The PDK used here is ASAP7 with modified .lib files: the timing, capacitance and power values were changed, while the .lef, .gds and wire RC files are unchanged. All results below are for the modified .lib, and differ from what the original PDK gives.

$ cat config.mk
export PLATFORM = asap7
export DESIGN_NAME = enc_frame_scheduler
export DESIGN_NICKNAME = d
export VERILOG_FILES = /design/src/rtl/enc_frame_scheduler_pkg.sv /design/src/rtl/enc_frame_scheduler_tag.sv /design/src/rtl/enc_frame_scheduler.sv
export SDC_FILE = /design/constraint.sdc
export NUM_CORES = 1
export LEC_CHECK = 0
export ABC_CLOCK_PERIOD_IN_PS = 325
export BUFFER_PORTS_ARGS = -buffer_cell BUFx2_ASAP7_75t_R
export CAP_MARGIN = 40
export CORE_MARGIN = 1.2
export CORE_UTILIZATION = 40
export CORNER = TC
export DETAILED_ROUTE_END_ITERATION = 10
export PLACE_DENSITY = 0.65
export SETUP_SLACK_MARGIN = 20.0
export SYNTH_ARGS = -nofsm -noshare
export SYNTH_HDL_FRONTEND = slang
export SYNTH_SLANG_ARGS = --single-unit
export TC_NLDM_LIB_FILES = /design/modified/asap7sc7p5t_AO_RVT_TT_nldm_211120.lib /design/modified/asap7sc7p5t_INVBUF_RVT_TT_nldm_220122.lib /design/modified/asap7sc7p5t_OA_RVT_TT_nldm_211120.lib /design/modified/asap7sc7p5t_SIMPLE_RVT_TT_nldm_211120.lib /design/modified/asap7sc7p5t_SEQ_RVT_TT_nldm_220123.lib
export TNS_END_PERCENT = 50
$ cat constraint.sdc
# times in ps, capacitances in fF
create_clock -name clk -period 325 [get_ports clk]
set_input_delay 65 -clock clk [delete_from_list [all_inputs] [get_ports clk]]
set_output_delay 65 -clock clk [all_outputs]
set_load 2 [all_outputs]
$ cat src/rtl/enc_frame_scheduler_pkg.sv
// rtl/enc_frame_scheduler_pkg.sv - shared encoder constants and phase enums
package enc_frame_scheduler_pkg;

    localparam int ENC_SYM     = 2;
    localparam int EGF_DIM     = 4;
    localparam int RSC_MES_LEN = 8;

    typedef enum logic [1:0] {PRO_IDLE, PRO_LOAD, PRO_PARITY} pro_phase_t;
    typedef enum logic [1:0] {SEL_IDLE, SEL_MSG, SEL_PAR} sel_phase_t;
    typedef enum logic [1:0] {WAIT_SOF, BUSY, FILL} sch_phase_t;

endpackage

$ cat src/rtl/enc_frame_scheduler_tag.sv
// rtl/enc_frame_scheduler_tag.sv - sch_tag_delay: beat-enabled codeword tag delay line
module sch_tag_delay #(
    parameter int DEPTH = 3,
    parameter int OW    = 2
) (
    input  logic          clk,
    input  logic          rst,
    input  logic          en,
    input  logic          in_valid,
    input  logic [OW-1:0] in_owner,
    input  logic          in_fill,
    output logic          out_valid,
    output logic [OW-1:0] out_owner,
    output logic          out_fill
);

    logic [DEPTH-1:0] vld;
    logic [DEPTH-1:0] fil;
    logic [OW-1:0]    own [DEPTH];
    logic             fresh;

    logic [DEPTH-1:0] sh_v;
    logic [DEPTH-1:0] sh_f;
    logic [OW-1:0]    sh_o [DEPTH];

    always_comb begin
        sh_v    = '0;
        sh_f    = '0;
        sh_v[0] = in_valid;
        sh_f[0] = in_fill;
        sh_o[0] = in_owner;
        for (int i = 1; i < DEPTH; i++) begin
            sh_v[i] = vld[i-1];
            sh_f[i] = fil[i-1];
            sh_o[i] = own[i-1];
        end
    end

    // The last stage keeps owner/fill until a new tag lands so they hold between starts.
    always_ff @(posedge clk) begin
        if (rst) begin
            vld   <= '0;
            fil   <= '0;
            fresh <= 1'b0;
            for (int i = 0; i < DEPTH; i++) begin
                own[i] <= '0;
            end
        end else begin
            fresh <= en;
            if (en) begin
                vld <= sh_v;
                for (int i = 0; i < DEPTH; i++) begin
                    if (i < DEPTH - 1 || sh_v[i]) begin
                        own[i] <= sh_o[i];
                        fil[i] <= sh_f[i];
                    end
                end
            end
        end
    end

    // fresh suppresses a repeat pulse while a stall holds the last stage.
    assign out_valid = vld[DEPTH-1] & fresh;
    assign out_owner = own[DEPTH-1];
    assign out_fill  = fil[DEPTH-1];

endmodule

$ cat src/rtl/enc_frame_scheduler.sv
// rtl/enc_frame_scheduler.sv - round-robin frame scheduler feeding one shared encoder
module enc_frame_scheduler
    import enc_frame_scheduler_pkg::*;
#(
    parameter int NUM_REQ   = 4,
    parameter int MES_BEATS = RSC_MES_LEN / ENC_SYM,
    parameter int ENC_LAT   = 3
) (
    input  logic                                clk,
    input  logic                                rst,
    input  logic [NUM_REQ-1:0]                  req_valid,
    input  logic [NUM_REQ*ENC_SYM*EGF_DIM-1:0]  req_data,
    output logic [NUM_REQ-1:0]                  req_ready,
    input  logic                                enc_stall,
    input  logic                                enc_sof,
    output logic [ENC_SYM*EGF_DIM-1:0]          gen_data,
    output logic                                cw_start,
    output logic [$clog2(NUM_REQ)-1:0]          cw_owner,
    output logic                                cw_fill,
    output logic                                underrun,
    output logic                                sync_err
);

    localparam int BW = ENC_SYM * EGF_DIM;
    localparam int OW = $clog2(NUM_REQ);
    localparam int CW = $clog2(MES_BEATS + 1);

    sch_phase_t    state_q, state_d;
    logic [CW-1:0] beat_cnt, cnt_d;
    logic [OW-1:0] rr_ptr, rr_d;
    logic [OW-1:0] owner, owner_d;
    logic          underrun_d, sync_err_d;
    logic          accept, start;
    logic          found;
    logic [OW-1:0] gnt;
    int            cand;
    logic          tag_valid, tag_fill;
    logic [OW-1:0] tag_owner;
    logic [BW-1:0] req_beat [NUM_REQ];

    assign accept = ~enc_stall;
    assign start  = accept & enc_sof;

    always_comb begin
        for (int i = 0; i < NUM_REQ; i++) begin
            req_beat[i] = req_data[i*BW +: BW];
        end
    end

    // Search starts one past the last winner so every requester gets a turn.
    always_comb begin
        found = 1'b0;
        gnt   = '0;
        cand  = 0;
        for (int k = 1; k <= NUM_REQ; k++) begin
            cand = (int'(rr_ptr) + k) % NUM_REQ;
            if (!found && req_valid[OW'(cand)]) begin
                found = 1'b1;
                gnt   = OW'(cand);
            end
        end
    end

    always_comb begin
        state_d    = state_q;
        cnt_d      = beat_cnt;
        rr_d       = rr_ptr;
        owner_d    = owner;
        req_ready  = '0;
        gen_data   = '0;
        underrun_d = 1'b0;
        sync_err_d = 1'b0;
        tag_valid  = 1'b0;
        tag_owner  = '0;
        tag_fill   = 1'b0;
        if (start) begin
            // A sof mid-frame abandons the current frame and arbitrates afresh.
            sync_err_d = (state_q != WAIT_SOF);
            tag_valid  = 1'b1;
            cnt_d      = CW'(1);
            if (found) begin
                state_d        = BUSY;
                req_ready[gnt] = 1'b1;
                gen_data       = req_beat[gnt];
                rr_d           = gnt;
                owner_d        = gnt;
                tag_owner      = gnt;
            end else begin
                state_d  = FILL;
                tag_fill = 1'b1;
            end
        end else if (accept && state_q != WAIT_SOF) begin
            cnt_d = beat_cnt + CW'(1);
            if (state_q == BUSY) begin
                req_ready[owner] = 1'b1;
                if (req_valid[owner]) begin
                    gen_data = req_beat[owner];
                end else begin
                    underrun_d = 1'b1;
                end
            end
        end
        if (accept && state_d != WAIT_SOF && cnt_d == CW'(MES_BEATS)) begin
            state_d = WAIT_SOF;
            cnt_d   = '0;
        end
    end

    always_ff @(posedge clk) begin
        if (rst) begin
            state_q  <= WAIT_SOF;
            beat_cnt <= '0;
            rr_ptr   <= OW'(NUM_REQ - 1);
            owner    <= '0;
            underrun <= 1'b0;
            sync_err <= 1'b0;
        end else begin
            state_q  <= state_d;
            beat_cnt <= cnt_d;
            rr_ptr   <= rr_d;
            owner    <= owner_d;
            underrun <= underrun_d;
            sync_err <= sync_err_d;
        end
    end

    sch_tag_delay #(
        .DEPTH (ENC_LAT),
        .OW    (OW)
    ) u_tag_delay (
        .clk       (clk),
        .rst       (rst),
        .en        (accept),
        .in_valid  (tag_valid),
        .in_owner  (tag_owner),
        .in_fill   (tag_fill),
        .out_valid (cw_start),
        .out_owner (cw_owner),
        .out_fill  (cw_fill)
    );

endmodule

$ cat asap7_excerpts/config.mk
# Excerpt of asap7/config.mk
# The design's config.mk overrides what is set with ?=.
export DONT_USE_CELLS          = *x1p*_ASAP7* *xp*_ASAP7*
export DONT_USE_CELLS          += SDF* ICG*
export MIN_ROUTING_LAYER       ?= M2
export MIN_CLK_ROUTING_LAYER   ?= M4
export MAX_ROUTING_LAYER       ?= M7
$ cat asap7_excerpts/tech.lef
# Excerpt of asap7/lef/asap7_tech_1x_201209.lef
LAYER M1
  TYPE ROUTING ;
  DIRECTION VERTICAL ;
  PITCH 0.036 ;
  WIDTH 0.018 ;
END M1
LAYER M2
  TYPE ROUTING ;
  DIRECTION HORIZONTAL ;
  WIDTH 0.018 ;
  PITCH 0.045 0.036 ;
END M2
LAYER M3
  TYPE ROUTING ;
  DIRECTION VERTICAL ;
  PITCH 0.036 ;
  WIDTH 0.018 ;
END M3
LAYER M4
  TYPE ROUTING ;
  DIRECTION HORIZONTAL ;
  PITCH 0.048 ;
  WIDTH 0.024 ;
END M4
LAYER M5
  TYPE ROUTING ;
  DIRECTION VERTICAL ;
  PITCH 0.048 ;
  WIDTH 0.024 ;
END M5
LAYER M6
  TYPE ROUTING ;
  DIRECTION HORIZONTAL ;
  PITCH 0.064 ;
  WIDTH 0.032 ;
END M6
LAYER M7
  TYPE ROUTING ;
  DIRECTION VERTICAL ;
  PITCH 0.064 ;
  WIDTH 0.032 ;
  TYPE ROUTING ;
  DIRECTION VERTICAL ;
END M7
# Excerpt of asap7/lef/asap7sc7p5t_28_R_1x_220121a.lef
SITE asap7sc7p5t
  CLASS CORE ;
  SIZE 0.054 BY 0.270 ;
END asap7sc7p5t
$ cat asap7_excerpts/setRC.tcl
# Excerpt of asap7/setRC.tcl
# kohm/um and fF/um, for estimates until the routed wires are extracted.
set_layer_rc -layer M2 -resistance 4.62311E-02 -capacitance 1.84542E-01
set_layer_rc -layer M3 -resistance 3.63251E-02 -capacitance 1.53955E-01
set_layer_rc -layer M4 -resistance 2.03083E-02 -capacitance 1.89434E-01
set_layer_rc -layer M5 -resistance 1.93005E-02 -capacitance 1.71593E-01
set_layer_rc -layer M6 -resistance 1.18619E-02 -capacitance 1.76146E-01
set_layer_rc -layer M7 -resistance 1.25311E-02 -capacitance 1.47030E-01
set_wire_rc -signal -resistance 3.23151E-02 -capacitance 1.73323E-01
set_wire_rc -clock -resistance 5.13971E-02 -capacitance 1.44549E-01
$ cat asap7_excerpts/modified/cells.lib
/* modified .lib (not the original values) */
/* Excerpt of the modified library that the flow read. It holds, for a selection of cell families,
   the type with the most total area after synthesis (run 1). Some cells of the worst setup path
   after synthesis (run 1) are included. Delay tables are given for some arcs of that path, cut to
   the rows and columns near its slews and loads. Of an arc's conditions, only those that set its
   delay on the path are kept. The other tables are samples, cut to their first index points. Units
   and nominal conditions, the same in each file, are given once. Other cells, attributes and tables
   are omitted. */
/* /design/modified/asap7sc7p5t_AO_RVT_TT_nldm_211120.lib (modified) */
library (asap7sc7p5t_AO_RVT_TT_nldm_211120) {
  delay_model : table_lookup;
  capacitive_load_unit (1,ff);
  leakage_power_unit : "1pW";
  time_unit : "1ps";
  voltage_unit : "1V";
  nom_voltage : 0.7;
  lu_table_template (delay_template_7x7_x1) {
    variable_1 : input_net_transition;
    variable_2 : total_output_net_capacitance;
  }
  cell (AO222x2_ASAP7_75t_R) {
    area : 0.17496;
    pin (Y) {
      direction : output;
      function : "(A1 * A2) + (B1 * B2) + (C1 * C2)";
      timing () {
        related_pin : "C2";
        timing_sense : positive_unate;
        timing_type : combinational;
        when : "(A1 * !A2 * B1 * !B2 * C1)";
        cell_fall (delay_template_7x7_x1) {
          index_1 ("5, 10, 20");
          index_2 ("1.44, 2.88");
          values ( \
            "46.6726, 51.7959", \
            "48.156, 53.2648", \
            "51.25, 56.3606" \
          );
        }
      }
    }
    pin (A1) {
      direction : input;
      capacitance : 0.509602;
    }
    pin (A2) {
      direction : input;
      capacitance : 0.478639;
    }
    pin (B1) {
      direction : input;
      capacitance : 0.50629;
    }
    pin (B2) {
      direction : input;
      capacitance : 0.464113;
    }
    pin (C1) {
      direction : input;
      capacitance : 0.547904;
    }
    pin (C2) {
      direction : input;
      capacitance : 0.507582;
    }
  }
  cell (AO31x2_ASAP7_75t_R) {
    area : 0.23328;
    leakage_power () {
      value : 151.758;
    }
    pin (Y) {
      direction : output;
      function : "(A1 * A2 * A3) + (B)";
    }
    pin (A1) {
      direction : input;
      capacitance : 1.03003;
    }
    pin (A2) {
      direction : input;
      capacitance : 0.958774;
    }
    pin (A3) {
      direction : input;
      capacitance : 0.949205;
    }
    pin (B) {
      direction : input;
      capacitance : 0.847951;
    }
  }
}
/* /design/modified/asap7sc7p5t_INVBUF_RVT_TT_nldm_220122.lib (modified) */
library (asap7sc7p5t_INVBUF_RVT_TT_nldm_211120) {
  lu_table_template (delay_template_7x7_x1) {
    variable_1 : input_net_transition;
    variable_2 : total_output_net_capacitance;
  }
  cell (BUFx2_ASAP7_75t_R) {
    area : 0.0729;
    leakage_power () {
      value : 106.412;
    }
    pin (Y) {
      direction : output;
      function : "A";
    }
    pin (A) {
      direction : input;
      capacitance : 0.678534;
    }
  }
  cell (BUFx3_ASAP7_75t_R) {
    area : 0.08748;
    pin (Y) {
      direction : output;
      function : "A";
      timing () {
        related_pin : "A";
        timing_sense : positive_unate;
        timing_type : combinational;
        cell_fall (delay_template_7x7_x1) {
          index_1 ("10, 20");
          index_2 ("5.76, 11.52");
          values ( \
            "17.513, 22.3173", \
            "20.1404, 24.8228" \
          );
        }
      }
    }
    pin (A) {
      direction : input;
      capacitance : 0.799579;
    }
  }
  cell (INVx1_ASAP7_75t_R) {
    area : 0.04374;
    leakage_power () {
      value : 39.3923;
    }
    pin (Y) {
      direction : output;
      function : "!A";
      timing () {
        related_pin : "A";
        timing_sense : negative_unate;
        timing_type : combinational;
        cell_rise (delay_template_7x7_x1) {
          index_1 ("5, 10");
          index_2 ("0.72, 1.44, 2.88");
          values ( \
            "6.35458, 9.05395, 14.3295", \
            "8.00341, 10.6866, 15.9279" \
          );
        }
      }
    }
    pin (A) {
      direction : input;
      capacitance : 0.626127;
    }
  }
}
/* /design/modified/asap7sc7p5t_OA_RVT_TT_nldm_211120.lib (modified) */
library (asap7sc7p5t_OA_RVT_TT_nldm_211120) {
  lu_table_template (delay_template_7x7_x1) {
    variable_1 : input_net_transition;
    variable_2 : total_output_net_capacitance;
  }
  power_lut_template (power_template_7x7_x1) {
    variable_1 : input_transition_time;
    variable_2 : total_output_net_capacitance;
  }
  cell (OA211x2_ASAP7_75t_R) {
    area : 0.11664;
    leakage_power () {
      value : 85.5608;
    }
    pin (Y) {
      direction : output;
      function : "(A1 * B * C) + (A2 * B * C)";
      timing () {
        related_pin : "A2";
        timing_sense : positive_unate;
        timing_type : combinational;
        cell_fall (delay_template_7x7_x1) {
          index_1 ("10, 20");
          index_2 ("1.44, 2.88");
          values ( \
            "25.9807, 29.108", \
            "28.2769, 31.4007" \
          );
        }
      }
      internal_power () {
        related_pin : "C";
        when : "(!A1 * A2 * B)";
        rise_power (power_template_7x7_x1) {
          index_1 ("5, 10");
          index_2 ("1.44, 2.88, 5.76");
          values ( \
            "0.14961, 0.154524, 0.160803", \
            "0.148043, 0.153068, 0.159778" \
          );
        }
      }
    }
    pin (A1) {
      direction : input;
      capacitance : 0.502735;
    }
    pin (A2) {
      direction : input;
      capacitance : 0.532415;
    }
    pin (B) {
      direction : input;
      capacitance : 0.405626;
    }
    pin (C) {
      direction : input;
      capacitance : 0.416588;
    }
  }
}
/* /design/modified/asap7sc7p5t_SIMPLE_RVT_TT_nldm_211120.lib (modified) */
library (asap7sc7p5t_SIMPLE_RVT_TT_nldm_211120) {
  lu_table_template (delay_template_7x7_x1) {
    variable_1 : input_net_transition;
    variable_2 : total_output_net_capacitance;
  }
  power_lut_template (power_template_7x7_x1) {
    variable_1 : input_transition_time;
    variable_2 : total_output_net_capacitance;
  }
  cell (AND2x2_ASAP7_75t_R) {
    area : 0.08748;
    leakage_power () {
      value : 104.85;
    }
    pin (Y) {
      direction : output;
      function : "(A * B)";
      timing () {
        related_pin : "A";
        timing_sense : positive_unate;
        timing_type : combinational;
        cell_fall (delay_template_7x7_x1) {
          index_1 ("40, 80");
          index_2 ("1.44, 2.88");
          values ( \
            "31.0984, 34.2038", \
            "40.7493, 44.0839" \
          );
        }
      }
      internal_power () {
        related_pin : "B";
        rise_power (power_template_7x7_x1) {
          index_1 ("5, 10");
          index_2 ("1.44, 2.88");
          values ( \
            "0.150583, 0.157401", \
            "0.147675, 0.154417" \
          );
        }
      }
    }
    pin (A) {
      direction : input;
      capacitance : 0.565491;
    }
    pin (B) {
      direction : input;
      capacitance : 0.615797;
    }
  }
  cell (NAND2x1_ASAP7_75t_R) {
    area : 0.08748;
    leakage_power () {
      value : 41.9683;
    }
    pin (Y) {
      direction : output;
      function : "(!A) + (!B)";
      timing () {
        related_pin : "A";
        timing_sense : negative_unate;
        timing_type : combinational;
        cell_rise (delay_template_7x7_x1) {
          index_1 ("5, 10");
          index_2 ("0.72, 1.44, 2.88");
          values ( \
            "9.23562, 11.8738, 17.0193", \
            "10.7623, 13.4871, 18.6154" \
          );
        }
      }
    }
    pin (A) {
      direction : input;
      capacitance : 1.23773;
    }
    pin (B) {
      direction : input;
      capacitance : 1.23791;
    }
  }
  cell (NOR2x1_ASAP7_75t_R) {
    area : 0.08748;
    leakage_power () {
      value : 45.1345;
    }
    pin (Y) {
      direction : output;
      function : "(!A * !B)";
      timing () {
        related_pin : "A";
        timing_sense : negative_unate;
        timing_type : combinational;
        cell_rise (delay_template_7x7_x1) {
          index_1 ("5, 10, 20");
          index_2 ("0.72, 1.44");
          values ( \
            "7.69181, 10.017", \
            "8.93795, 11.2815", \
            "10.9165, 13.5242" \
          );
        }
      }
    }
    pin (A) {
      direction : input;
      capacitance : 1.09148;
    }
    pin (B) {
      direction : input;
      capacitance : 1.10873;
    }
  }
  cell (OR4x1_ASAP7_75t_R) {
    area : 0.10206;
    leakage_power () {
      value : 33.7542;
    }
    pin (Y) {
      direction : output;
      function : "(A) + (B) + (C) + (D)";
      timing () {
        related_pin : "D";
        timing_sense : positive_unate;
        timing_type : combinational;
        cell_fall (delay_template_7x7_x1) {
          index_1 ("10, 20");
          index_2 ("0.72, 1.44, 2.88");
          values ( \
            "43.7141, 48.4216, 56.0752", \
            "45.8768, 50.6086, 58.2613" \
          );
        }
      }
    }
    pin (A) {
      direction : input;
      capacitance : 0.846568;
    }
    pin (B) {
      direction : input;
      capacitance : 0.783634;
    }
    pin (C) {
      direction : input;
      capacitance : 0.777843;
    }
    pin (D) {
      direction : input;
      capacitance : 0.805469;
    }
  }
  cell (XOR2x2_ASAP7_75t_R) {
    area : 0.16038;
    leakage_power () {
      value : 93.3251;
    }
    pin (Y) {
      direction : output;
      function : "(A * !B) + (!A * B)";
      timing () {
        related_pin : "A";
        timing_sense : positive_unate;
        timing_type : combinational;
        when : "!B";
        cell_rise (delay_template_7x7_x1) {
          index_1 ("5, 10");
          index_2 ("1.44, 2.88, 5.76");
          values ( \
            "27.3248, 31.959, 39.9012", \
            "28.7558, 33.3868, 41.3288" \
          );
        }
      }
    }
    pin (A) {
      direction : input;
      capacitance : 1.00371;
    }
    pin (B) {
      direction : input;
      capacitance : 1.05951;
    }
  }
}
/* /design/modified/asap7sc7p5t_SEQ_RVT_TT_nldm_220123.lib (modified) */
library (asap7sc7p5t_SEQ_RVT_TT_nldm_220123) {
  lu_table_template (delay_template_7x7) {
    variable_1 : input_net_transition;
    variable_2 : total_output_net_capacitance;
  }
  power_lut_template (passive_power_template_7x1) {
    variable_1 : input_transition_time;
  }
  cell (DFFHQNx1_ASAP7_75t_R) {
    area : 0.2916;
    leakage_power () {
      value : 117.166;
    }
    pin (QN) {
      direction : output;
      function : "IQN";
      timing () {
        related_pin : "CLK";
        timing_sense : non_unate;
        timing_type : rising_edge;
        cell_fall (delay_template_7x7) {
          index_1 ("5, 10");
          index_2 ("1.44, 2.88, 5.76");
          values ( \
            "49.6165, 57.766, 69.9438", \
            "51.3192, 59.4694, 71.6476" \
          );
        }
      }
    }
    pin (CLK) {
      direction : input;
      capacitance : 0.512715;
      internal_power () {
        when : "(!D * !QN)";
        fall_power (passive_power_template_7x1) {
          index_1 ("5, 10, 20");
          values ( \
            "0.860756, 0.855608, 0.846759" \
          );
        }
      }
    }
    pin (D) {
      direction : input;
      capacitance : 0.603528;
    }
    ff (IQN,IQNN) {
      clocked_on : "CLK";
      next_state : "!D";
    }
  }
}
(results with the modified .lib)
# Word level (Yosys, flattened, before mapping)
# Memories as Yosys holds them, arrays and structs flattened.
# Cells that the tools add are included.
[word_totals]
ff_bits = 18
ramBits = 6
inputBits = 40
out_inout_bits = 18
elab_cells = 120
memories = 1
[mem_list]
columns = ["memory", "depth", "width", "read_ports", "rd_clocked_by_memory_dff", "wr", "line", "text"]
rows = [
  ["u_tag_delay.own", 3, 2, 3, 0, 3, "enc_frame_scheduler_tag.sv:19", "logic [OW-1:0] own [DEPTH];"],
]
[classes]
n_addsub = 5
magnitude_cmp = 10
eq_ne = 2
muxes = 63
bitwise_logic = 11
reduce_logical = 18
[op_table]
columns = ["cell", "n"]
rows = [
  ["$mux 8", 9],
  ["$bmux 8 s2", 2],
  ["$mux 1", 28],
  ["$mux 2", 11],
  ["$lt 2x4->1 const B", 4],
  ["$mux 4", 4],
  ["$bmux 1 s2", 5],
  ["$logic_and 1x1->1", 8],
  ["$ge 3x3->1 const B", 2],
  ["$lt 2x3->1 const B", 2],
  ["$mux 3", 2],
  ["$not 2->3", 2],
  ["$add 2x1->2 const B", 2],
  ["$add 2x2->2 const B", 2],
  ["$demux 1 s2", 2],
  ["$ge 2x1->1 const B", 2],
  ["$not 1->1", 4],
  ["$reduce_and 2->1", 2],
  ["$reduce_bool 2->1", 2],
  ["$reduce_or 2->1", 2],
  ["$reduce_or 4->1", 1],
  ["$add 3x1->3 const B", 1],
  ["$eq 3x3->1 const B", 1],
  ["$logic_not 1->1", 3],
  ["other kinds (3)", 6],
]

# Logic depth before layout (Yosys ltp)
# Gate-level depths: netlist (run 1).
[logic_depth]
depth_word = 20
depth_mapped = 8
ltp_nobuf = 5

# Cells and area by module
# From an unflattened synthesis (run 1), not the netlist that was laid out.
[hier_totals]
cells_unflattened = 242
area_unflattened_um2 = 26.915
[modules_own_cells]
columns = ["module", "n_inst", "cells_per_inst", "area_per_inst_um2"]
rows = [
  ["enc_frame_scheduler", 1, 189, 19.450],
  ["sch_tag_delay", 1, 53, 7.465],
]

# Worst setup path after synthesis (run 1)
# No wires, ideal clock.
[synth_path]
path_type = "register to output"
startpoint = "register rr_ptr[1]"
endpoint = "output port gen_data[3]"
arrival_ps = 270.7
slack_ps = -10.7
stages_incl_launch_ff = 8
cell_sequence = "DFFHQNx1 > AND2x2 > AO21x1 > BUFx3 > BUFx6f > AO222x2 > OA211x2 > OR4x1"
[synth_between]
elab_chain_len = 20
[synth_lines]
columns = ["item", "line", "text"]
rows = [
  ["from (decl)", "enc_frame_scheduler.sv:30", "logic [OW-1:0] rr_ptr, rr_d;"],
  ["from (signal assigned)", "enc_frame_scheduler.sv:113", "rr_ptr <= OW'(NUM_REQ - 1);"],
  ["from (signal assigned)", "enc_frame_scheduler.sv:120", "rr_ptr <= rr_d;"],
  ["$add 2x1->2", "enc_frame_scheduler.sv:56", "cand = (int'(rr_ptr) + k) % NUM_REQ;"],
  ["$bmux 1 s2", "enc_frame_scheduler.sv:57", "if (!found && req_valid[OW'(cand)]) begin"],
  ["$mux 1 (implied by the code) (2 in series)", "enc_frame_scheduler.sv:57", ""],
  ["$mux 1", "enc_frame_scheduler.sv:57", ""],
  ["$logic_not 1->1", "enc_frame_scheduler.sv:57", ""],
  ["$logic_and 1x1->1", "enc_frame_scheduler.sv:57", ""],
  ["$mux 1", "enc_frame_scheduler.sv:57", ""],
  ["$logic_not 1->1", "enc_frame_scheduler.sv:57", ""],
  ["(+2 left out)", "--", ""],
  ["$logic_not 1->1", "enc_frame_scheduler.sv:57", ""],
  ["$logic_and 1x1->1", "enc_frame_scheduler.sv:57", ""],
  ["$mux 2", "enc_frame_scheduler.sv:57", ""],
  ["$not 2->3 (implied by the code)", "enc_frame_scheduler.sv:84", "gen_data = req_beat[gnt];"],
  ["$bmux 8 s2", "enc_frame_scheduler.sv:84", ""],
  ["$mux 8 (implied by the code) (2 in series)", "enc_frame_scheduler.sv:84", ""],
  ["$mux 8 *", "enc_frame_scheduler.sv:81", "if (found) begin"],
  ["$mux 8 *", "enc_frame_scheduler.sv:76", "if (start) begin"],
  ["to (decl)", "enc_frame_scheduler.sv:16", "output logic [ENC_SYM*EGF_DIM-1:0] gen_data,"],
]
# Every way passes the cells marked *; elsewhere a longest branch is shown, timed or not. The select of a mux whose other input is x is not followed.

# Worst setup path after layout (run 1)
[layout_path]
startpoint = "register rr_ptr[1]"
endpoint = "output port gen_data[4]"
# Same word-level chain as after synthesis.

# The excerpt's cells in the synthesized netlist (run 1)
[synth_cell_usage]
columns = ["cell", "n", "area_um2"]
rows = [
  ["DFFHQNx1", 24, 6.998],
  ["OA211x2", 34, 3.966],
  ["AND2x2", 32, 2.799],
  ["AO31x2", 8, 1.866],
  ["INVx1", 40, 1.750],
  ["NAND2x1", 20, 1.750],
  ["AO222x2", 8, 1.400],
  ["BUFx2", 19, 1.385],
  ["OR4x1", 11, 1.123],
  ["BUFx3", 7, 0.612],
  ["NOR2x1", 7, 0.612],
  ["XOR2x2", 1, 0.160],
  ["types not in the excerpt (19)", 75, 8.675],
  ["all cells", 286, 33.097],
]

# Worst setup path after synthesis (run 1), arc by arc
# No wires, ideal clock.
[synth_path_start]
path_type = "register to output"
launch_clock_arrival_ps = 0.0
[synth_arcs]
columns = ["cell", "pins", "edge_in_out", "input_transition_ps", "fanout", "output_load_fF", "cell_delay_ps"]
rows = [
  ["DFFHQNx1", "CLK->QN", "rise->fall", 0.0, 5, 3.89, 60.3],
  ["AND2x2", "A->Y", "fall->fall", 40.5, 1, 0.53, 29.3],
  ["AO21x1", "B->Y", "fall->fall", 7.9, 1, 0.80, 25.1],
  ["BUFx3", "A->Y", "fall->fall", 12.1, 9, 5.83, 18.1],
  ["BUFx6f", "A->Y", "fall->fall", 12.7, 10, 7.56, 15.9],
  ["AO222x2", "C2->Y", "fall->fall", 9.6, 1, 0.53, 44.8],
  ["OA211x2", "A2->Y", "fall->fall", 14.4, 1, 0.81, 25.6],
  ["OR4x1", "D->Y", "fall->fall", 10.6, 1, 2.00, 51.5],
]
[synth_capture]
arrival_ps = 270.7
required_ps = 260.0
slack_ps = -10.7

(results with the modified .lib)
==> results of run 1 <==
final timing paths:
check,depth (start not counted),end,start,slack (ps)
max,8,gen_data[4],rr_ptr[1],-56
min,2,u_tag_delay.fresh,rst,40
max reg2reg,8,u_tag_delay.own[0][0],rr_ptr[1],65
min reg2reg,2,u_tag_delay.fil[0],u_tag_delay.fil[0],60
per-stage QoR:
stage          cell area (µm²)  hold WS [ps]  setup WS [ps]  util [%]
6_report                  41.7          39.9          -56.5      51.9
5_1_grt                   41.7          39.2          -65.1      51.9
4_1_cts                   41.5          39.1          -57.1      51.7
3_5_place_dp              40.1          62.0          -28.2      49.9
3_3_place_gp              40.1          60.8          -27.9      49.9
2_1_floorplan             33.3          59.2          -7.68         -
cell usage in the layout, fill, tap and decap left out, types with 6 or more instances in the layout:
cell type and count:
AOI221x1 9, BUFx6f 10, NOR2x1 7, AND2x2 32, NAND2x1 20, AO31x2 8
INVx1 39, DFFHQNx1 24, AO21x1 16, BUFx2 51, OR4x1 11, BUFx3 38
OA211x2 34, AND4x1 17, AO222x2 8, OA21x2 6
cells by family after synthesis:
| group | count (synthesis) |
|---|---|
| buf+inv | 70 |
| flops | 24 |
| simple gates | 96 |
| compound gates | 95 |
| xor+xnor | 1 |
cells in the mapped netlist:
library cell and n:
OR3x1 2, OA21x2 6, AOI21x1 3, AND3x2 1, NAND2x1 20, DFFHQNx1 24
AOI211x1 1, AO33x2 2, INVx1 40, AO22x2 1, AND4x1 17, XOR2x2 1
BUFx4f 1, BUFx6f 1, AND2x2 32, OR2x2 3, NOR3x1 1, AO222x2 8
OA211x2 34, BUFx3 7, OR4x1 11, BUFx2 19, AO21x1 17, AO32x1 3
AOI221x1 9, OA33x2 1, AO221x1 2, AND3x1 2, INVx2 2, NOR2x1 7
AO31x2 8
repair_timing:
action,CTS,global route
endpoints found under the setup margin,12,12
setup buffers,6,0
cloned,2,0
resized for setup,14,3
pin swaps,26,11
routing by layer:
| metal | wire (µm) | part of all wire [%] | GRT usage (%) | vias to the layer above |
|---|---|---|---|---|
| M2 | 332 | 42 | 18.2 | 1535 |
| M5 | 34 | 4.3 | 1.72 | 0 |
| M4 | 74 | 9.3 | 1.76 | 37 |
| M1 | - | - | - | 1195 |
| M3 | 354 | 45 | 13.2 | 194 |
| M7 | 0 | 0 | 0 | - |
| M6 | 0 | 0 | 0 | 0 |
report_power, final:
part | switching (mW) | leakage [nW] | internal, mW | total [mW]
clock network | 0.0278 | 0.346 | 0.0239 | 0.0517
logic | 0.0540 | 21.6 | 0.0580 | 0.112
registers | 0.00292 | 2.72 | 0.137 | 0.140
critical path: cells and delay by family (launching register included):
family / cells / cell delay (ps)
AOI/OAI and AO/OA: 3 / 110
buffers and inverters: 3 / 51
DFF: 1 / 65
and+or+nand+nor: 2 / 52
area by class of cell:
class / instances / area [µm²] / share of cell area [%]
clock buffers: 4 / 0.394 / 0.944
inverters: 42 / 1.88 / 4.51
repair buffers: 97 / 8.40 / 20.1
flip-flops and latches: 24 / 7.00 / 16.8
multi-input cells: 192 / 22.1 / 53.0
well taps: 66 / 1.92 / 4.62
sequential cells by signal (all words and copies together), names as in the netlist:
register	count
u_tag_delay.own	6
beat_cnt	3
u_tag_delay.fil	3
u_tag_delay.vld	3
owner	2
rr_ptr	2
state_q	2
sync_err	1
u_tag_delay.fresh	1
underrun	1
==> run_results.csv, run 1 <==
group,metric,value,unit
setup_path,arrival,316,ps
sta,finalCritPeriodShare,117,%
yosys,ys_warn_count,1,
clock_tree,clk_pin_slew_worst_paths,30,ps
layout,fillers,480,
floorplan,die_area,132,µm²
status,violations,"setup timing",
floorplan,core-area,80.4,µm²
sta,max_freq,2620,MHz
sta,maxSlewHeadroom,69.1,%
pwr,p_leak,24.7,nW
run,maxCapViolCount,0,
drt,drc,0,
yosys,synth_compound_area_share,39.0,%
layout,instances_no_fill,425,
floorplan,start_util,41.2,%
clock_tree,cts_root_buf,"BUFx2",
setup_path,crit_path_cell_trace,"BUFx3 > NAND2x1 > AO22x2 > BUFx6f > AO222x2 > OA211x2 > OR4x1 > BUFx3",
setup_path,crit_top_cell,"BUFx3",
sta,fin_crit,381,ps
setup_path,cp-end-kind,"primary output",
setup_path,crit_type,"reg2out",
yosys,synth_comb_area_leader,"compound AO/OA/AOI/OAI gates",
yosys,synthesis.area,33.1,µm²
global_route,grt_max_degree,23,
placement,dp_cells,413,
setup_path,cp.required,260,ps
pwr,total_power,0.304,mW
layout,diodes,0,
yosys,yosys.area_share.xor_xnor,0.485,%
clock_tree,insertion_delay,36,ps
global_route,grt_overflow,0,
drt,drt-total-wl,795,µm
layout,drive_above_1_share,56.3,%
yosys,postSynthAreaPerCell,0.116,µm²
yosys,yosysUniqueCellTypes,31,
yosys,netlist.area_leader.share,21.1,%
layout,syn_to_final_growth,25.9,%
sta,worstMarginPinSlew,98.8,ps
drt,wire_per_inst,1.87,µm
drt,firstDrtPassIters,4,
drt,ant_nets,0,
sta,finClkSkew,3.22,ps
layout,finalNetCount,400,
setup_path,crit_path_start_kind,"register",
sta,fin_setup_tns,-577,ps
sta,fin_ws,-56.5,ps
floorplan,rows,33,
worst_hold_path,hold_class,"in2reg",
pwr,power_density,7290,nW/µm²
sta,slew_violations,0,
setup_path,crit_path_max_fanout,7,
floorplan,dieWidth,11.5,µm
drt,drtIter0Drc,111,
clock_tree,h-tree-depth,1,
global_route,grt_pass1_wl,1.28,mm
yosys,synth_cells,286,
setup_path,critical_path.max_stage_delay,65,ps
global_route,grt_pass1_vias,2661,
yosys,syn-num-nets,326,
clock_tree,cts-buffers-inserted,3,
yosys,synth-simple-area-share,26.9,%
drt,via_per_inst,6.97,
pwr,peakVddDrop,3.22,mV
sta,hold_viol,0,
placement,io_buffers,57,
yosys,yosys.area.top_type,"DFFHQNx1",
yosys,ys_seq_elements,24,
clock_tree,postCtsHoldBufs,0,
yosys,netlist_top_cells_area,"DFFHQNx1 (21%), OA211x2 (12%), AND2x2 (8.5%)",
floorplan,dieHeight,11.5,µm
sta,finalSetupViolCount,12,
placement,dpl.hpwl,588,µm
yosys,ys_seq_area_share,21.1,%
sta,rsz0062_at_grt,"true",
clock_tree,cts_tree,"done",
clock_tree,clockBufferDepth,2,
drt,num_vias,2961,
status,status,"finished with violations",
setup_path,slowest_stage,"DFFHQNx1",
placement,gp_congestion,0.586,
global_route,grt_use_total,7.16,%
floorplan,pin_count,58,
clock_tree,numClockSinks,24,
yosys,synth_fa_ha_area_share,0,%
(Power assumes the default switching activity.)
==> run 2, diff against run 1 <==
ABC_CLOCK_PERIOD_IN_PS = 400   (was 325)
PLACE_DENSITY = default   (was 0.65)
clock period = 400 ps   (was 325 ps; I/O delays follow)
(results with the modified .lib)
==> run 2 against run 1 <==
Compared with the run above:
- the run still ends with setup timing unresolved
- global-route usage shrank 0.33 points
- first-iteration DRC count shrank 48%
- wire length shrank 2.3%
- critical path type unchanged
- largest cell class unchanged
- largest power group unchanged
- highest routed layer unchanged
==> run_results.csv, run 2 (synthesis gave the netlist of run 1 again) <==
group,metric,value,unit
status,status,"finished with violations",
status,violations,"setup timing",
floorplan,start_util,41.2,%
placement,place_area,38.8,µm²
drt,drt-m2-wl,325,µm
pwr,p_leak,21.9,nW
global_route,grt_pass1_vias,2652,
clock_tree,cts_root_buf,"BUFx2",
pwr,peakVddDrop,2.15,mV
sta,slew_violations,0,
clock_tree,clockBufferDepth,2,
setup_path,crit_type,"reg2out",
global_route,grt_use_total,6.83,%
drt,num_vias,2940,
global_route,grt_max_degree,22,
placement,gp_congestion,0.546,
clock_tree,cts_tree,"done",
layout,largest_reg_flops,6,
sta,finClkSkew,3.31,ps
layout,final_common_cell,"BUFx2",
sta,worstMarginPinSlew,101,ps
global_route,grt_pass1_wl,1.24,mm
drt,drtIter0Drc,58,
placement,dpl.hpwl,582,µm
sta,fin_crit,402,ps
clock_tree,h-tree-depth,1,
sta,finalSetupViolCount,5,
sta,hold_viol,0,
setup_path,cp-end-kind,"primary output",
drt,drc,0,
layout,drive_above_1_share,53.1,%
layout,finalNetCount,380,
global_route,grt_overflow,0,
drt,drt-total-wl,777,µm
floorplan,rows,33,
drt,ant_nets,0,
drt,wl_m3,352,µm
floorplan,dieHeight,11.5,µm
sta,rsz0062_at_grt,"true",
layout,layout_common_cells,"BUFx2 (60), INVx1 (40), OA211x2 (34)",
clock_tree,numClockSinks,24,
layout,diodes,0,
floorplan,dieWidth,11.5,µm
setup_path,crit_path_max_fanout,18,
sta,hold_ws,54.4,ps
sta,maxSlewHeadroom,68.4,%
setup_path,arrival,322,ps
floorplan,core-area,80.4,µm²
setup_path,cp.required,320,ps
drt,route.m4.wl,69,µm
sta,max_freq,2490,MHz
run,maxCapViolCount,0,
drt,firstDrtPassIters,4,
floorplan,pin_count,58,
worst_hold_path,hold_class,"in2reg",
drt,via_per_inst,7.26,
clock_tree,cts-buffers-inserted,3,
pwr,power_density,5960,nW/µm²
placement,io_buffers,57,
drt,wire_per_inst,1.92,µm
layout,syn_to_final_growth,19.2,%
layout,final_cell_area,39.5,µm²
clock_tree,clk_pin_slew_worst_paths,30,ps
sta,fin_ws,-2.41,ps
clock_tree,insertion_delay,36,ps
setup_path,crit_path_start_kind,"register",
sta,finalCritPeriodShare,101,%
layout,top_register,"u_tag_delay.own",
floorplan,die_area,132,µm²
run 2: final timing paths:
kind | start | to | slack, ps | depth (start not counted)
max | rr_ptr[1] | gen_data[3] | -2 | 7
min | rst | u_tag_delay.fresh | 54 | 2
max reg2reg | rr_ptr[1] | u_tag_delay.own[0][0] | 139 | 7
min reg2reg | u_tag_delay.fil[0] | u_tag_delay.fil[0] | 61 | 2
run 2: final cells by class:
class | instances | area [µm²]
Clock buffer | 4 | 0.394
Tap cell | 66 | 1.92
Timing Repair Buffer | 77 | 6.14
Fill cell | 450 | 40.9
Inverter | 42 | 1.87
Multi-Input combinational cell | 192 | 22.1
Sequential cell | 24 | 7.00
run 2: layer usage:
| metal | vias to the layer above | share of wire [%] | global-route usage [%] |
|---|---|---|---|
| M1 | 1155 | - | - |
| M7 | - | 0 | 0 |
| M5 | 0 | 3.7 | 1.60 |
| M2 | 1583 | 42 | 16.8 |
| M4 | 34 | 8.9 | 1.64 |
| M6 | 0 | 0 | 0 |
| M3 | 168 | 45 | 13.2 |
run 2: where the power goes:
group          internal (mW)  total [mW]  switching, mW
Combinational         0.0383      0.0792         0.0409
Sequential             0.112       0.114        0.00273
Clock                 0.0194      0.0416         0.0222
run 2: repair_timing:
item,CTS,global route
setup buffers,0,0
pin swaps,1,0
gates cloned,0,0
resized for setup,4,0
hold endpoints to repair,0,0
setup endpoints to repair,11,11
hold buffers,0,0
run 2: critical path: stages, from the launching register on:
cell and delay, ps:
DFFHQNx1 69, AND2x2 28, AO21x1 29, BUFx6f 18
AO222x2 49, OA211x2 26, OR4x1 45, BUFx2 18
run 2: stage by stage:
stage | worst slack, ps | util (%) | instances | setup TNS [ps] | power, mW
6_report | -2.41 | 49.1 | 405 | -8.85 | 0.235
5_1_grt | -11.7 | 49.1 | 405 | -76.5 | 0.241
4_1_cts | -1.78 | 49.1 | 405 | -2.09 | 0.236
3_5_place_dp | 8.33 | 48.3 | 401 | 0 | 0.197
3_3_place_gp | 10.4 | 48.3 | 401 | 0 | 0.197
2_1_floorplan | 43.4 | - | 286 | 0 | 0.176
==> run 3, diff against run 2 <==
ABC_AREA = 1   (was default)
(results with the modified .lib)
==> run 3 against run 2 <==
Compared with the run above:
- the run still ends with setup timing unresolved
- clock skew grew 0.23 ps
- first-iteration DRC count is 19% lower
- critical path depth is 9 higher
- sequential share of layout area decreased by 2.5 points
- combinational power rose to 2.5 times the previous value
- power is 52% higher
- sequential power barely moved
- via count fell by 0.85%
- final cell count increased by 24%
- sequential cell count did not move
- synthesized cell count is 25% higher
- non-clock buffer count rose by 7
==> run_results.csv, run 3 <==
group,metric,value,unit
status,status,"finished with violations",
status,violations,"setup timing",
setup_path,arrival,327,ps
pwr,p_leak,25.3,nW
drt,num_vias,2915,
worst_hold_path,hold_class,"reg2reg",
setup_path,crit_path_start_kind,"register",
yosys,syn-num-nets,397,
layout,fillers,534,
layout,largest_reg_flops,6,
layout,final_common_cell,"INVx1",
sta,fin_ws,-7.06,ps
clock_tree,postCtsHoldBufs,0,
drt,via_per_inst,5.82,
floorplan,dieWidth,12.1,µm
layout,finalNetCount,472,
yosys,synth_cells,357,
floorplan,die_area,147,µm²
clock_tree,insertion_delay,36,ps
setup_path,cp.required,320,ps
setup_path,crit_type,"reg2out",
yosys,ys_seq_area_share,18.5,%
yosys,ys_seq_elements,24,
yosys,synthesis.area,37.8,µm²
sta,finalSetupViolCount,9,
sta,finClkSkew,3.54,ps
sta,max_freq,2460,MHz
sta,slew_violations,0,
clock_tree,cts_tree,"done",
global_route,grt_pass1_wl,1.25,mm
sta,rsz0062_at_grt,"true",
drt,drtIter0Drc,47,
clock_tree,cts_root_buf,"BUFx2",
layout,drive_above_1_share,37.6,%
sta,finalCritPeriodShare,102,%
drt,wire_per_inst,1.51,µm
sta,fin_crit,407,ps
setup_path,crit_path_max_fanout,20,
yosys,netlist_top_cells_area,"DFFHQNx1 (18%), OAI21x1 (14%), INVx1 (12%)",
drt,firstDrtPassIters,3,
global_route,grt_use_total,6.29,%
floorplan,rows,35,
layout,syn_to_final_growth,21.4,%
floorplan,dieHeight,12.1,µm
pwr,peakVddDrop,1.91,mV
clock_tree,clk_pin_slew_worst_paths,30,ps
floorplan,pin_count,58,
floorplan,core-area,91.3,µm²
yosys,ys_warn_count,1,
layout,top_register,"u_tag_delay.own",
placement,dpl.hpwl,607,µm
pwr,power_density,7760,nW/µm²
floorplan,start_util,41.4,%
yosys,netlist.area_leader.share,18.5,%
global_route,grt_pass1_vias,2795,
placement,gp_congestion,0.522,
yosys,ys_dominant_reg_cell,"DFFHQNx1",
placement,dp_slack,17.1,ps
global_route,grt_overflow,0,
layout,instances_no_fill,501,
yosys,postSynthAreaPerCell,0.106,µm²
yosys,yosysUniqueCellTypes,31,
clock_tree,cts-buffers-inserted,3,
yosys,synth_top_cells_by_count,"INVx1 (104), OAI21x1 (45), NOR2x1 (42)",
layout,layout_common_cells,"INVx1 (103), BUFx2 (51), OAI21x1 (45)",
global_route,grt_max_degree,21,
clock_tree,numClockSinks,24,
placement,io_buffers,57,
placement,dp_cells,481,
drt,ant_nets,0,
yosys,yosys.area.top_type,"DFFHQNx1",
clock_tree,clockBufferDepth,2,
yosys,async_reset_ff_share,0,%
run,maxCapViolCount,0,
sta,maxSlewHeadroom,67.6,%
drt,drc,0,
setup_path,cp-end-kind,"primary output",
drt,drt-total-wl,759,µm
yosys,post-synth-top-count-cell,"INVx1",
clock_tree,h-tree-depth,1,
sta,hold_viol,0,
layout,diodes,0,
sta,worstMarginPinSlew,104,ps
-- run 3: where the power goes --
part | leakage (nW) | switching, mW | total, mW | internal, mW
Clock | 0.346 | 0.0220 | 0.0414 | 0.0194
Combinational | 22.2 | 0.118 | 0.201 | 0.0833
Sequential | 2.70 | 0.00179 | 0.114 | 0.112
-- run 3: cell families (layout without fill, tap and decap cells) --
family | count (synthesis) | count (layout) | share of synthesized area, %
AOI/OAI and AO/OA | 97 | 97 | 30.8
buffers and inverters | 132 | 205 | 19.9
DFF | 24 | 24 | 18.5
and+or+nand+nor | 103 | 104 | 30.4
xor gates and xnor gates | 1 | 1 | 0.424
-- run 3: layout make-up --
class	instances	area, µm²	area share (%)
Clock buffer	4	0.394	0.857
Inverter	117	5.74	12.5
Multi-Input combinational cell	202	23.6	51.5
Sequential cell	24	7.00	15.2
Tap cell	70	2.04	4.44
Timing Repair Buffer	84	7.12	15.5
-- run 3: final timing paths --
| kind | start | to | slack (ps) | depth (start not counted) |
|---|---|---|---|---|
| setup reg to reg | rr_ptr[0] | rr_ptr[0] | 116 | 14 |
| hold / removal | u_tag_delay.own[0][3] | u_tag_delay.own[0][5] | 51 | 1 |
| hold reg to reg | u_tag_delay.own[0][3] | u_tag_delay.own[0][5] | 51 | 1 |
| setup / recovery | rr_ptr[0] | gen_data[3] | -7 | 16 |
-- run 3: layer usage --
| layer | global-route usage [%] | part of all wire, % | wire, µm | vias up |
|---|---|---|---|---|
| M1 | - | - | - | 1243 |
| M2 | 15.0 | 43 | 324 | 1538 |
| M3 | 12.3 | 46 | 350 | 101 |
| M4 | 1.52 | 6.9 | 52 | 33 |
| M5 | 1.63 | 4.2 | 32 | 0 |
| M6 | 0 | 0 | 0 | 0 |
| M7 | 0 | 0 | 0 | - |
-- run 3: critical path, stage by stage, from the launching register on --
cell,delay (ps)
DFFHQNx1,54
BUFx5,26
CKINVDCx16,13
NOR2x2,10
NOR2x2,15
NOR2x2,19
NAND2x2,15
NOR2x1,13
NOR2x2,15
BUFx10,21
OAI21x1,11
INVx1,10
OAI21x1,7
INVx1,10
NOR2x1,9
OAI21x1,9
BUFx2,16
-- run 3: per-stage QoR --
| step | area [µm²] | power (mW) | hold slack (ps) | TNS [ps] | utilization (%) |
|---|---|---|---|---|---|
| 3_5_place_dp | 43.4 | 0.297 | 52.0 | 0 | 47.5 |
| 3_3_place_gp | 43.4 | 0.296 | 52.1 | 0 | 47.5 |
| 2_1_floorplan | 37.8 | 0.277 | 49.3 | 0 | - |
| 5_1_grt | 45.9 | 0.369 | 51.7 | -165 | 50.3 |
| 4_1_cts | 45.3 | 0.353 | 50.7 | -14.9 | 49.6 |
| 6_report | 45.9 | 0.356 | 50.5 | -28.5 | 50.3 |
-- run 3: what timing repair did --
action | in CTS | in global routing
cloned | 1 | 1
pin swaps | 15 | 11
setup endpoints to repair | 12 | 12
setup buffers | 10 | 4
resized for setup | 21 | 5
endpoints found under the hold margin | 0 | 0
